## config.mk

```make
export PLATFORM = asap7
export DESIGN_NAME = csa3_serial_digit_adder
export DESIGN_NICKNAME = d
export VERILOG_FILES = /design/src/rtl/csa3_serial_pkg.sv /design/src/rtl/csa3_digit_slice.sv /design/src/rtl/csa3_serial_digit_adder.sv
export SDC_FILE = /design/constraint.sdc
export NUM_CORES = 1
export LEC_CHECK = 0
export ABC_AREA = 1
export BUFFER_PORTS_ARGS = -buffer_cell BUFx2_ASAP7_75t_R
export CAP_MARGIN = 30
export CORE_UTILIZATION = 45
export CORNER = TC
export CTS_CLUSTER_DIAMETER = 25
export DETAILED_ROUTE_END_ITERATION = 16
export PLACE_DENSITY = 0.71
export SYNTH_ARGS = -nofsm -noshare
export SYNTH_HDL_FRONTEND = slang
export SYNTH_SLANG_ARGS = --single-unit
```

## constraint.sdc

```tcl
# times in ps, capacitances in fF
create_clock -name clk -period 825 [get_ports clk]
set_input_delay 165 -clock clk [delete_from_list [all_inputs] [get_ports clk]]
set_output_delay 165 -clock clk [all_outputs]
set_load 0.5 [all_outputs]
```

## src/rtl/csa3_serial_pkg.sv

```systemverilog
// Shared types and constants for the digit-serial three-operand adder.
// One digit is two bits; the inter-digit carry spans 0..2.
package csa3_serial_pkg;

  typedef enum logic [1:0] {
    IDLE,
    RUN,
    DONE
  } state_e;

  localparam int DIGIT_W       = 2;
  localparam int CARRY_W       = 2;
  localparam int MAX_DIGIT_SUM = 11;

  function automatic int digit_count(input int width);
    return width / DIGIT_W;
  endfunction

endpackage

```

## src/rtl/csa3_digit_slice.sv

```systemverilog
// Combinational 3-input 2-bit digit slice with a multi-valued carry (0..2).
// Sums three digits plus the incoming carry; largest total is 3+3+3+2 = 11.
module csa3_digit_slice
  import csa3_serial_pkg::*;
(
  input  logic [DIGIT_W-1:0] a,
  input  logic [DIGIT_W-1:0] b,
  input  logic [DIGIT_W-1:0] c,
  input  logic [CARRY_W-1:0] cin,
  output logic [DIGIT_W-1:0] digit,
  output logic [CARRY_W-1:0] cout
);

  localparam int SUM_W = $clog2(MAX_DIGIT_SUM + 1);

  logic [SUM_W-1:0] digit_sum;

  always_comb begin
    digit_sum = SUM_W'(a) + SUM_W'(b) + SUM_W'(c) + SUM_W'(cin);
    digit     = digit_sum[DIGIT_W-1:0];
    cout      = digit_sum[SUM_W-1:DIGIT_W];
  end

endmodule

```

## src/rtl/csa3_serial_digit_adder.sv

```systemverilog
// Digit-serial three-operand adder: accepts a triple, walks it two bits per
// cycle through a single digit slice, and hands the exact sum downstream.
module csa3_serial_digit_adder
  import csa3_serial_pkg::*;
#(
  parameter int WIDTH = 16
) (
  input  logic             clk,
  input  logic             rst_n,
  input  logic             in_valid,
  output logic             in_ready,
  input  logic [WIDTH-1:0] in1,
  input  logic [WIDTH-1:0] in2,
  input  logic [WIDTH-1:0] in3,
  output logic             out_valid,
  input  logic             out_ready,
  output logic [WIDTH+1:0] sum,
  output logic             busy
);

  localparam int N     = digit_count(WIDTH);
  localparam int CNT_W = (N > 1) ? $clog2(N) : 1;

  state_e             state_q, state_d;
  logic [WIDTH-1:0]   op1_q, op1_d;
  logic [WIDTH-1:0]   op2_q, op2_d;
  logic [WIDTH-1:0]   op3_q, op3_d;
  logic [WIDTH-1:0]   result_q, result_d;
  logic [CARRY_W-1:0] carry_q, carry_d;
  logic [CNT_W-1:0]   cnt_q, cnt_d;
  logic [WIDTH+1:0]   sum_q, sum_d;

  logic [DIGIT_W-1:0] slice_digit;
  logic [CARRY_W-1:0] slice_cout;
  logic [WIDTH+1:0]   result_ext;

  csa3_digit_slice u_slice (
    .a     (op1_q[DIGIT_W-1:0]),
    .b     (op2_q[DIGIT_W-1:0]),
    .c     (op3_q[DIGIT_W-1:0]),
    .cin   (carry_q),
    .digit (slice_digit),
    .cout  (slice_cout)
  );

  always_ff @(posedge clk or negedge rst_n) begin
    if (!rst_n) begin
      state_q  <= IDLE;
      op1_q    <= '0;
      op2_q    <= '0;
      op3_q    <= '0;
      result_q <= '0;
      carry_q  <= '0;
      cnt_q    <= '0;
      sum_q    <= '0;
    end else begin
      state_q  <= state_d;
      op1_q    <= op1_d;
      op2_q    <= op2_d;
      op3_q    <= op3_d;
      result_q <= result_d;
      carry_q  <= carry_d;
      cnt_q    <= cnt_d;
      sum_q    <= sum_d;
    end
  end

  // New digits enter the result from the MSB end so digit 0 lands at bit 0.
  always_comb begin
    state_d    = state_q;
    op1_d      = op1_q;
    op2_d      = op2_q;
    op3_d      = op3_q;
    result_d   = result_q;
    carry_d    = carry_q;
    cnt_d      = cnt_q;
    sum_d      = sum_q;
    result_ext = {slice_digit, result_q};

    unique case (state_q)
      IDLE: begin
        if (in_valid) begin
          op1_d   = in1;
          op2_d   = in2;
          op3_d   = in3;
          carry_d = '0;
          cnt_d   = '0;
          state_d = RUN;
        end
      end
      RUN: begin
        op1_d    = op1_q >> DIGIT_W;
        op2_d    = op2_q >> DIGIT_W;
        op3_d    = op3_q >> DIGIT_W;
        result_d = WIDTH'(result_ext >> DIGIT_W);
        carry_d  = slice_cout;
        cnt_d    = cnt_q + CNT_W'(1);
        if (cnt_q == CNT_W'(N - 1)) begin
          sum_d   = {slice_cout, result_d};
          state_d = DONE;
        end
      end
      DONE: begin
        if (out_ready) begin
          state_d = IDLE;
        end
      end
      default: state_d = IDLE;
    endcase
  end

  assign in_ready  = (state_q == IDLE);
  assign out_valid = (state_q == DONE);
  assign busy      = (state_q != IDLE);
  assign sum       = sum_q;

endmodule

```

# == Word-level counts from Yosys, hierarchy flattened ==
# Index checks and enable logic that the tools add are counted.
# word_totals
ff_bits,89
input_bits,52
out_inout_bits,21
elab_cells,38
# classes
addsub,4
eq_ne,6
mux,14
reduce_logical,6
# ops
op,count
one-hot mux 16 bit (2 select lines),3
2-to-1 mux 16 bit,3
adder 4 x 2 -> 4 bit,2
2-to-1 mux 2 bit,4
one-hot mux 2 bit (3 select lines),1
one-hot mux 3 bit (2 select lines),1
inequality test 2 bit (second input constant),2
one-hot mux 2 bit (2 select lines),1
AND reduction 2 bit,2
nonzero test 2 bit,2
adder 2 x 2 -> 3 bit,1
adder 3 x 1 -> 3 bit (second input constant),1
equality test 3 bit (second input constant),1
2-to-1 mux 3 bit,1
AND reduction 3 bit,1
equality test 2 x 1 -> 1 bit (second input constant),1
equality test 2 bit (second input constant),1
logical NOT 2 bit,1
inequality test 2 x 1 -> 1 bit (second input constant),1

# == Logic depth before layout (Yosys ltp) ==
# Gate-level depths: netlist (run 1).
# depth
word_depth,4
ltp_mapped,9
mapped_depth_nobuf,9

# == Modules after synthesis ==
# Synthesis (run 1) repeated with hierarchy kept, for this count alone.
# unflattened
hier_cells,559
area_unflattened_um2,74.766
# modules_own_cells
mod,n_inst,cells_each,area_each_um2
csa3_serial_digit_adder,1,540,72.871
csa3_digit_slice,1,19,1.895

# == Worst setup path after synthesis (run 1) ==
# OpenSTA, ideal clock, no wires.
# synth_path
kind,register to register
startpoint,reg op1_q[0]
endpoint,reg sum_q[16] (netlist: sum[16])
setup_time_ps,21.6
arrival_time_ps,352.4
required_ps,803.4
slack_ps,450.9
stages_incl_launch_ff,10
synth_period_minus_slack_ps,374.1
path_cell_list,DFFASRHQNx1 -> NOR2x1 -> FAx1 -> FAx1 -> INVx1 -> NOR2x1 -> FAx1 -> INVx1 -> NAND3x1 -> NAND2x2
# synth_via
elab_chain_cells,3
# synth_rtl
element,line_no,text
"start, declared",csa3_serial_digit_adder.sv:25,"logic [WIDTH-1:0] op1_q, op1_d;"
"start signal, assigned",csa3_serial_digit_adder.sv:58,op1_q <= op1_d;
adder 2 x 2 -> 3 bit,csa3_digit_slice.sv:19,digit_sum = SUM_W'(a) + SUM_W'(b) + SUM_W'(c) + SUM_W'(cin);
adder 4 x 2 -> 4 bit (2 in series),csa3_digit_slice.sv:19,
"end signal, assigned",csa3_serial_digit_adder.sv:64,sum_q <= sum_d;
"end, declared",csa3_serial_digit_adder.sv:31,"logic [WIDTH+1:0] sum_q, sum_d;"
# No other way between the ends.
# A chain may end at the register's enable or synchronous reset.

# == Worst setup path after layout (run 1) ==
# layout_path
startpoint,reg state_q[0]
endpoint,out busy
# layout_via
elab_chain_cells,1
# layout_rtl
element,line_no,text
"start, declared",csa3_serial_digit_adder.sv:24,"state_e state_q, state_d;"
"start signal, assigned",csa3_serial_digit_adder.sv:57,state_q <= state_d;
nonzero test 2 bit,csa3_serial_digit_adder.sv:114,assign busy = (state_q != IDLE);
"end, declared",csa3_serial_digit_adder.sv:18,output logic busy
# No other way between the ends.

==> qor.csv, run 1 <==
stage,metric,value,unit
placed_design,routability cong.,0.537,
worst_setup_path,crit path capture type,primary output,
worst_setup_path,FF-to-FF path depth,6,
timing,"Hold Vio Cnt, Final",0,
clock_tree,postcts setup bufs,0,
flow_run,Max Cap Violations,0,
placed_design,pre-CTS setup slack,348,ps
synth,Synth Register Bits,87,
placed_design,PortBufs,72,
timing,RSZ-0062 raised after global routing,no,
placed_design,half-perimeter wire length after detailed placement,931,µm
timing,Setup Skew,4.55,ps
clock_tree,worst skew pair latency,64,ps
detailed_routing,DRT Wirelength,1280,µm
timing,Final Critical Period,548,ps
worst_setup_path,Crit Reg-Reg Startpoint,state_q[1],
clock_tree,TritonCTS Buffers,9,
timing,"Worst Setup Slack, final",277,ps
detailed_routing,via count,4787,
grt,grt total ovfl,0,
worst_setup_path,CP arrival,383,ps
worst_hold_path,Tightest Hold Check Type,register to register,
layout,final net count,747,
die,# rows,47,
die,effective utilization at floorplan,46.1,%
layout,share of cells above drive strength 1,16.3,%
synth,post-synthesis compound-gate area fraction,26.1,%
die,core area,164,µm²
clock_tree,H-tree depth,3,
synth,XOR/XNOR share of the synthesized area,0.637,%
pwr,Power Total,0.722,mW
detailed_routing,Routed WL per cell,1.62,µm
grt,global route hottest layer,M2,
timing,relative slew slack,31.1,%
detailed_routing,DRC errors left,0,
detailed_routing,Final ANT Viol Nets,0,
pwr,Power Dens Cells,8340,nW/µm²
synth,"Avg Cell Area, Syn",0.137,µm²
worst_setup_path,critical path startpoint category,register,
run_status,outcome,"finished, final reports clean",
synth,post-synthesis simple-gate area fraction,15.7,%
layout,most frequent cells in the layout,"134 x INVx1, 109 x OAI21x1, 87 x DFFASRHQNx1, 87 x TIEHIx1, 72 x BUFx2",
detailed_routing,initial drt markers,77,
layout,n_diodes,0,
die,Die Area,224,µm²
pwr,P_leak,52.9,nW
worst_setup_path,kind of critical path,register to primary output,
clock_tree,Worst-path clk slew,26,ps
grt,largest net degree at the start of global routing,65,
timing,Slew @ Worst Pin,220,ps
synth,post-synth cell types,27,
grt,M2 Resource Use GR,16.8,%
grt,M4 Usage GRT,2.17,%
timing,Final Slew Violations,0,
timing,highest clock rate,1820,MHz
worst_setup_path,Worst Path Required,660,ps
clock_tree,Post-CTS Hold Fix Bufs,0,
grt,GRT Resource Usage Total,7.28,%
detailed_routing,DR pass1 iterations,2,
synth,sequential area share after synthesis,43.7,%
grt,vias in the first global route,4541,
worst_setup_path,"critical path fanouts, max",31,
worst_setup_path,crit path to,busy,
timing,Final setup viols,0,
timing,final critical-path share of the clock period,66.5,%
clock_tree,Post-CTS Resized,0,
clock_tree,TritonCTS clock tree,built,
clock_tree,CTS Buffer Depth,2,
layout,"commonest non-fill, non-tap cell in the layout",INVx1,
die,die height,15.0,µm
clock_tree,Root Buffer,BUFx4,
synth,Adder-Cell Fraction of Synth Area,1.08,%
worst_setup_path,Critical Path Start,state_q[0],
synth,Ys Warns,1,
worst_setup_path,Reg2Reg Setup Slack,317,ps
grt,M3 usage,13.9,%
layout,Finished Core Util,52.9,%
timing,setup TNS,0,ps
die,die width,15.0,µm
synth,Mapped Cells,551,
detailed_routing,Vias/cell,6.07,
pwr,Peak supply drop,2380,µV
synth,largest family of logic cells by synthesized area,compound AO/OA/AOI/OAI gates,
synth,mapped cell area,75.5,µm²
layout,Area Growth Syn to Fin,14.6,%
grt,first-pass GRT wire length,2150,µm
die,io pins,73,
clock_tree,clock sinks,87,
worst_setup_path,worst r2r dst,sum[14],
[power by group]
group / total [mW] / internal (mW) / switching (mW) / leakage (nW)
sequential: 0.239 / 0.205 / 0.0334 / 15.1
clock: 0.0770 / 0.0360 / 0.0411 / 2.15
combinational: 0.407 / 0.147 / 0.260 / 35.6
total: 0.722 / 0.388 / 0.334 / 52.9
[worst max-delay path: stages (launching register included)]
cell and delay, ps:
DFFASRHQNx1 154, BUFx3 93, AND2x2 41, INVx1 8, BUFx2 18
[synthesized netlist by cell type]
library cell,n,area share [%]
NOR3x2,1,0.39
NAND3x1,18,3.8
BUFx2,14,1.4
DFFASRHQNx1,87,44
AND3x1,2,0.23
AO21x2,1,0.14
NOR2x2,1,0.19
BUFx12f,1,0.35
AOI21x1,43,6.6
INVx3,1,0.097
NOR2x1,61,7.1
NAND2x2,9,1.7
BUFx4f,5,0.77
OAI22x1,3,0.58
INVx4,1,0.12
NAND2x1,19,2.2
TIEHIx1,1,0.058
BUFx3,10,1.2
AO21x1,15,1.7
AND2x2,1,0.12
OA21x2,1,0.14
OAI21x1,109,17
BUFx6f,6,1.2
INVx1,134,7.8
FAx1,4,1.1
XOR2x2,1,0.21
XNOR2x2,2,0.42
[how the worst min path moves through the flow]
stage / start / to / cells after the start
finish: op2_q[14] / op2_q[14] / 1
global placement: carry_q[0] / carry_q[0] / 1
CTS: op2_q[14] / op2_q[14] / 1
floorplan: carry_q[0] / carry_q[0] / 1
global route: op2_q[14] / op2_q[14] / 1
detailed placement: op2_q[14] / op2_q[14] / 1
[state kept, by name, summed over array words and instances (netlist names)]
signal	cells
op3_q	16
op2_q	16
state_q	2
carry_q	2
op1_q	16
cnt_q	3
sum	18
result_q	14
[logic make-up (layout without fill, tap and decap cells)]
family                   Yosys count  in the layout
flip-flops                        87             87
adder cells (fa/ha/maj)            4              4
other                              1             87
buffers and inverters            172            230
AND/OR/NAND/NOR                  112            112
XOR/XNOR                           3              3
AO/OA/AOI/OAI                    172            172
[area by class of cell]
class | count | area (µm²)
fillers | 867 | 77.2
flip-flops and latches | 87 | 33.0
multi-input cells | 291 | 32.9
repair buffers | 79 | 6.46
inverters | 136 | 6.02
tie cells | 87 | 3.81
well taps | 94 | 2.74
clock buffers | 13 | 1.57
clock inverters | 2 | 0.146
[metal layers]
metal / wire (µm) / vias to the layer above
M1: - / 1862
M6: 0 / 0
M2: 504 / 2651
M7: 0 / -
M5: 59 / 0
M3: 608 / 224
M4: 104 / 50
[per-stage QoR]
| step | area [µm²] | instances | hold slack (ps) |
|---|---|---|---|
| after floorplan | 79.3 | 637 | 54.3 |
| after global placement | 84.1 | 772 | 55.7 |
| after detailed placement | 84.9 | 774 | 57.1 |
| after CTS | 86.6 | 789 | 56.3 |
| after global routing | 86.6 | 789 | 57.5 |
| final | 86.6 | 789 | 55.8 |
Power figures use the tool's default switching activity.
==> run 2, diff against run 1 <==
Settings changed: PLACE_DENSITY 0.71 to 0.74.
Clock period 825 ps to 495 ps, I/O delays scaled along.
==> run 2 against run 1 <==
- count of clock-buffer cells in the layout is 4 lower
- via count shrank 1.3%
- core utilization is essentially flat
- sequential cell count did not move
- total power grew 65%
- largest cell class unchanged
- largest power group unchanged
- highest routed layer unchanged
==> qor.csv, run 2 (synthesis gave the netlist of run 1 again) <==
stage,metric,value,unit,change
clock_tree,Root Buffer,BUFx4,,
die,core area,164,µm²,unchanged
worst_setup_path,worst r2r dst,sum[16],,
timing,RSZ-0062 raised after global routing,no,,
timing,"Hold Vio Cnt, Final",0,,unchanged
layout,# fillers,879,,+1.4%
detailed_routing,DR pass1 iterations,3,,+1
grt,largest net degree at the start of global routing,70,,+7.7%
die,Die Area,224,µm²,unchanged
worst_setup_path,CP arrival,454,ps,+71 ps
worst_setup_path,critical path startpoint category,register,,
die,die width,15.0,µm,unchanged
timing,relative slew slack,25.7,%,-5.4 points
layout,Largest register FFs,18,,unchanged
timing,Final Slew Violations,0,,unchanged
layout,multi-input logic area,32.9,µm²,unchanged
timing,Slew @ Worst Pin,238,ps,+17.4 ps
layout,"commonest non-fill, non-tap cell in the layout",INVx1,,
grt,M3 usage,13.4,%,-0.50 points
worst_setup_path,crit path to,sum[16],,
worst_setup_path,kind of critical path,register to register,,
timing,WHS,42.4,ps,-13.4 ps
layout,Area Growth Syn to Fin,14.7,%,about the same
timing,Final setup viols,0,,unchanged
worst_hold_path,Tightest Hold Check Type,input port to asynchronous set/reset pin,,
worst_setup_path,Reg2Reg Setup Slack,88,ps,-229 ps
grt,M2 Resource Use GR,16.7,%,-0.071 points
grt,first-pass GRT wire length,2130,µm,-1.3%
pwr,P_leak,52.5,nW,-0.65%
clock_tree,TritonCTS Buffers,9,,unchanged
clock_tree,Post-CTS Resized,0,,unchanged
die,io pins,73,,unchanged
timing,highest clock rate,2460,MHz,
worst_setup_path,Worst Path Required,543,ps,-117 ps
grt,global route hottest layer,M2,,
worst_setup_path,FF-to-FF path depth,9,,+3
grt,grt total ovfl,0,,unchanged
run_status,outcome,"finished, final reports clean",,
layout,most frequent cells in the layout,"134 x INVx1, 109 x OAI21x1, 87 x DFFASRHQNx1, 87 x TIEHIx1, 71 x BUFx2",,
detailed_routing,Vias/cell,5.97,,-1.5%
clock_tree,TritonCTS clock tree,built,,
timing,Final Critical Period,407,ps,
timing,Setup Skew,5.14,ps,+0.587 ps
layout,share of cells above drive strength 1,16.5,%,+0.24 points
clock_tree,CTS Buffer Depth,2,,unchanged
clock_tree,worst skew pair latency,67,ps,+3 ps
placed_design,DP Cell Count,774,,unchanged
grt,vias in the first global route,4676,,+3.0%
layout,n_diodes,0,,unchanged
clock_tree,postcts setup bufs,0,,unchanged
die,# rows,47,,unchanged
detailed_routing,Routed WL per cell,1.57,µm,-2.8%
detailed_routing,initial drt markers,100,,+30%
clock_tree,Post-CTS Hold Fix Bufs,0,,unchanged
layout,FF+latch area,33.0,µm²,unchanged
placed_design,routability cong.,0.522,,-2.8%
clock_tree,Worst-path clk slew,30,ps,+4 ps
detailed_routing,DRC errors left,0,,unchanged
pwr,Power Dens Cells,13800,nW/µm²,+65%
clock_tree,H-tree depth,3,,unchanged
detailed_routing,Final ANT Viol Nets,0,,unchanged
worst_setup_path,Critical Path Start,op1_q[0],,
grt,GRT Resource Usage Total,7.16,%,-0.12 points
flow_run,Max Cap Violations,0,,unchanged
die,effective utilization at floorplan,46.1,%,unchanged
detailed_routing,DRT Wirelength,1250,µm,-2.5%
detailed_routing,via count,4726,,-1.3%
worst_setup_path,"critical path fanouts, max",3,,-90%
placed_design,half-perimeter wire length after detailed placement,870,µm,-6.5%
die,die height,15.0,µm,unchanged
grt,M4 Usage GRT,2.31,%,+0.14 points
pwr,Peak supply drop,4630,µV,+95%
layout,Final Non-Filler Cells,791,,+0.25%
clock_tree,clock sinks,87,,unchanged
timing,setup TNS,0,ps,unchanged
worst_setup_path,crit path capture type,register,,
layout,final net count,748,,+0.13%
worst_setup_path,Crit Reg-Reg Startpoint,op1_q[0],,
timing,final critical-path share of the clock period,82.2,%,
placed_design,PortBufs,72,,unchanged
## run 2: area by class of cell
type / instances / area share, %
clock buffers: 9 / 1.06
clock inverters: 7 / 1.03
inverters: 136 / 6.95
multi-input cells: 291 / 37.9
flip-flops and latches: 87 / 38.1
well taps: 94 / 3.16
tie cells: 87 / 4.39
repair buffers: 80 / 7.42
## run 2: routing by layer
metal  vias up  wire (µm)
M5           0         62
M1        1866          -
M3         231        582
M2        2577        495
M6           0          0
M4          52        104
M7           -          0
## run 2: worst min-delay path by stage
stage | startpoint | end | slack (ps)
floorplan | carry_q[0] | carry_q[0] | 54
global placement | carry_q[0] | carry_q[0] | 56
detailed placement | op1_q[15] | op1_q[15] | 57
CTS | in1[14] | op1_q[14] | 48
global route | rst_n | op3_q[6] | 40
finish | rst_n | op3_q[4] | 42
## run 2: power breakdown
part | switching [mW] | internal [mW] | leakage [nW]
clock | 0.0802 | 0.0412 | 1.91
combinational | 0.438 | 0.243 | 35.5
sequential | 0.0489 | 0.342 | 15.1
total | 0.567 | 0.626 | 52.5
## run 2: stage by stage
stage | power (mW) | area, µm² | setup slack (ps) | utilization, %
after floorplan | 1.03 | 79.3 | 121 | -
after global placement | 1.06 | 84.5 | 93.9 | 51.6
after detailed placement | 1.08 | 84.5 | 83.6 | 51.6
after CTS | 1.20 | 86.3 | 83.1 | 52.7
after global routing | 1.25 | 86.7 | 59.7 | 52.9
final | 1.19 | 86.7 | 88.2 | 52.9
## run 2: worst max-delay path, stage by stage (launching register included)
cell         delay [ps]
DFFASRHQNx1          74
NOR2x1               20
FAx1                 58
FAx1                 72
INVx1                21
NOR2x1               16
FAx1                 68
INVx1                25
NAND3x1              18
NAND2x2              15
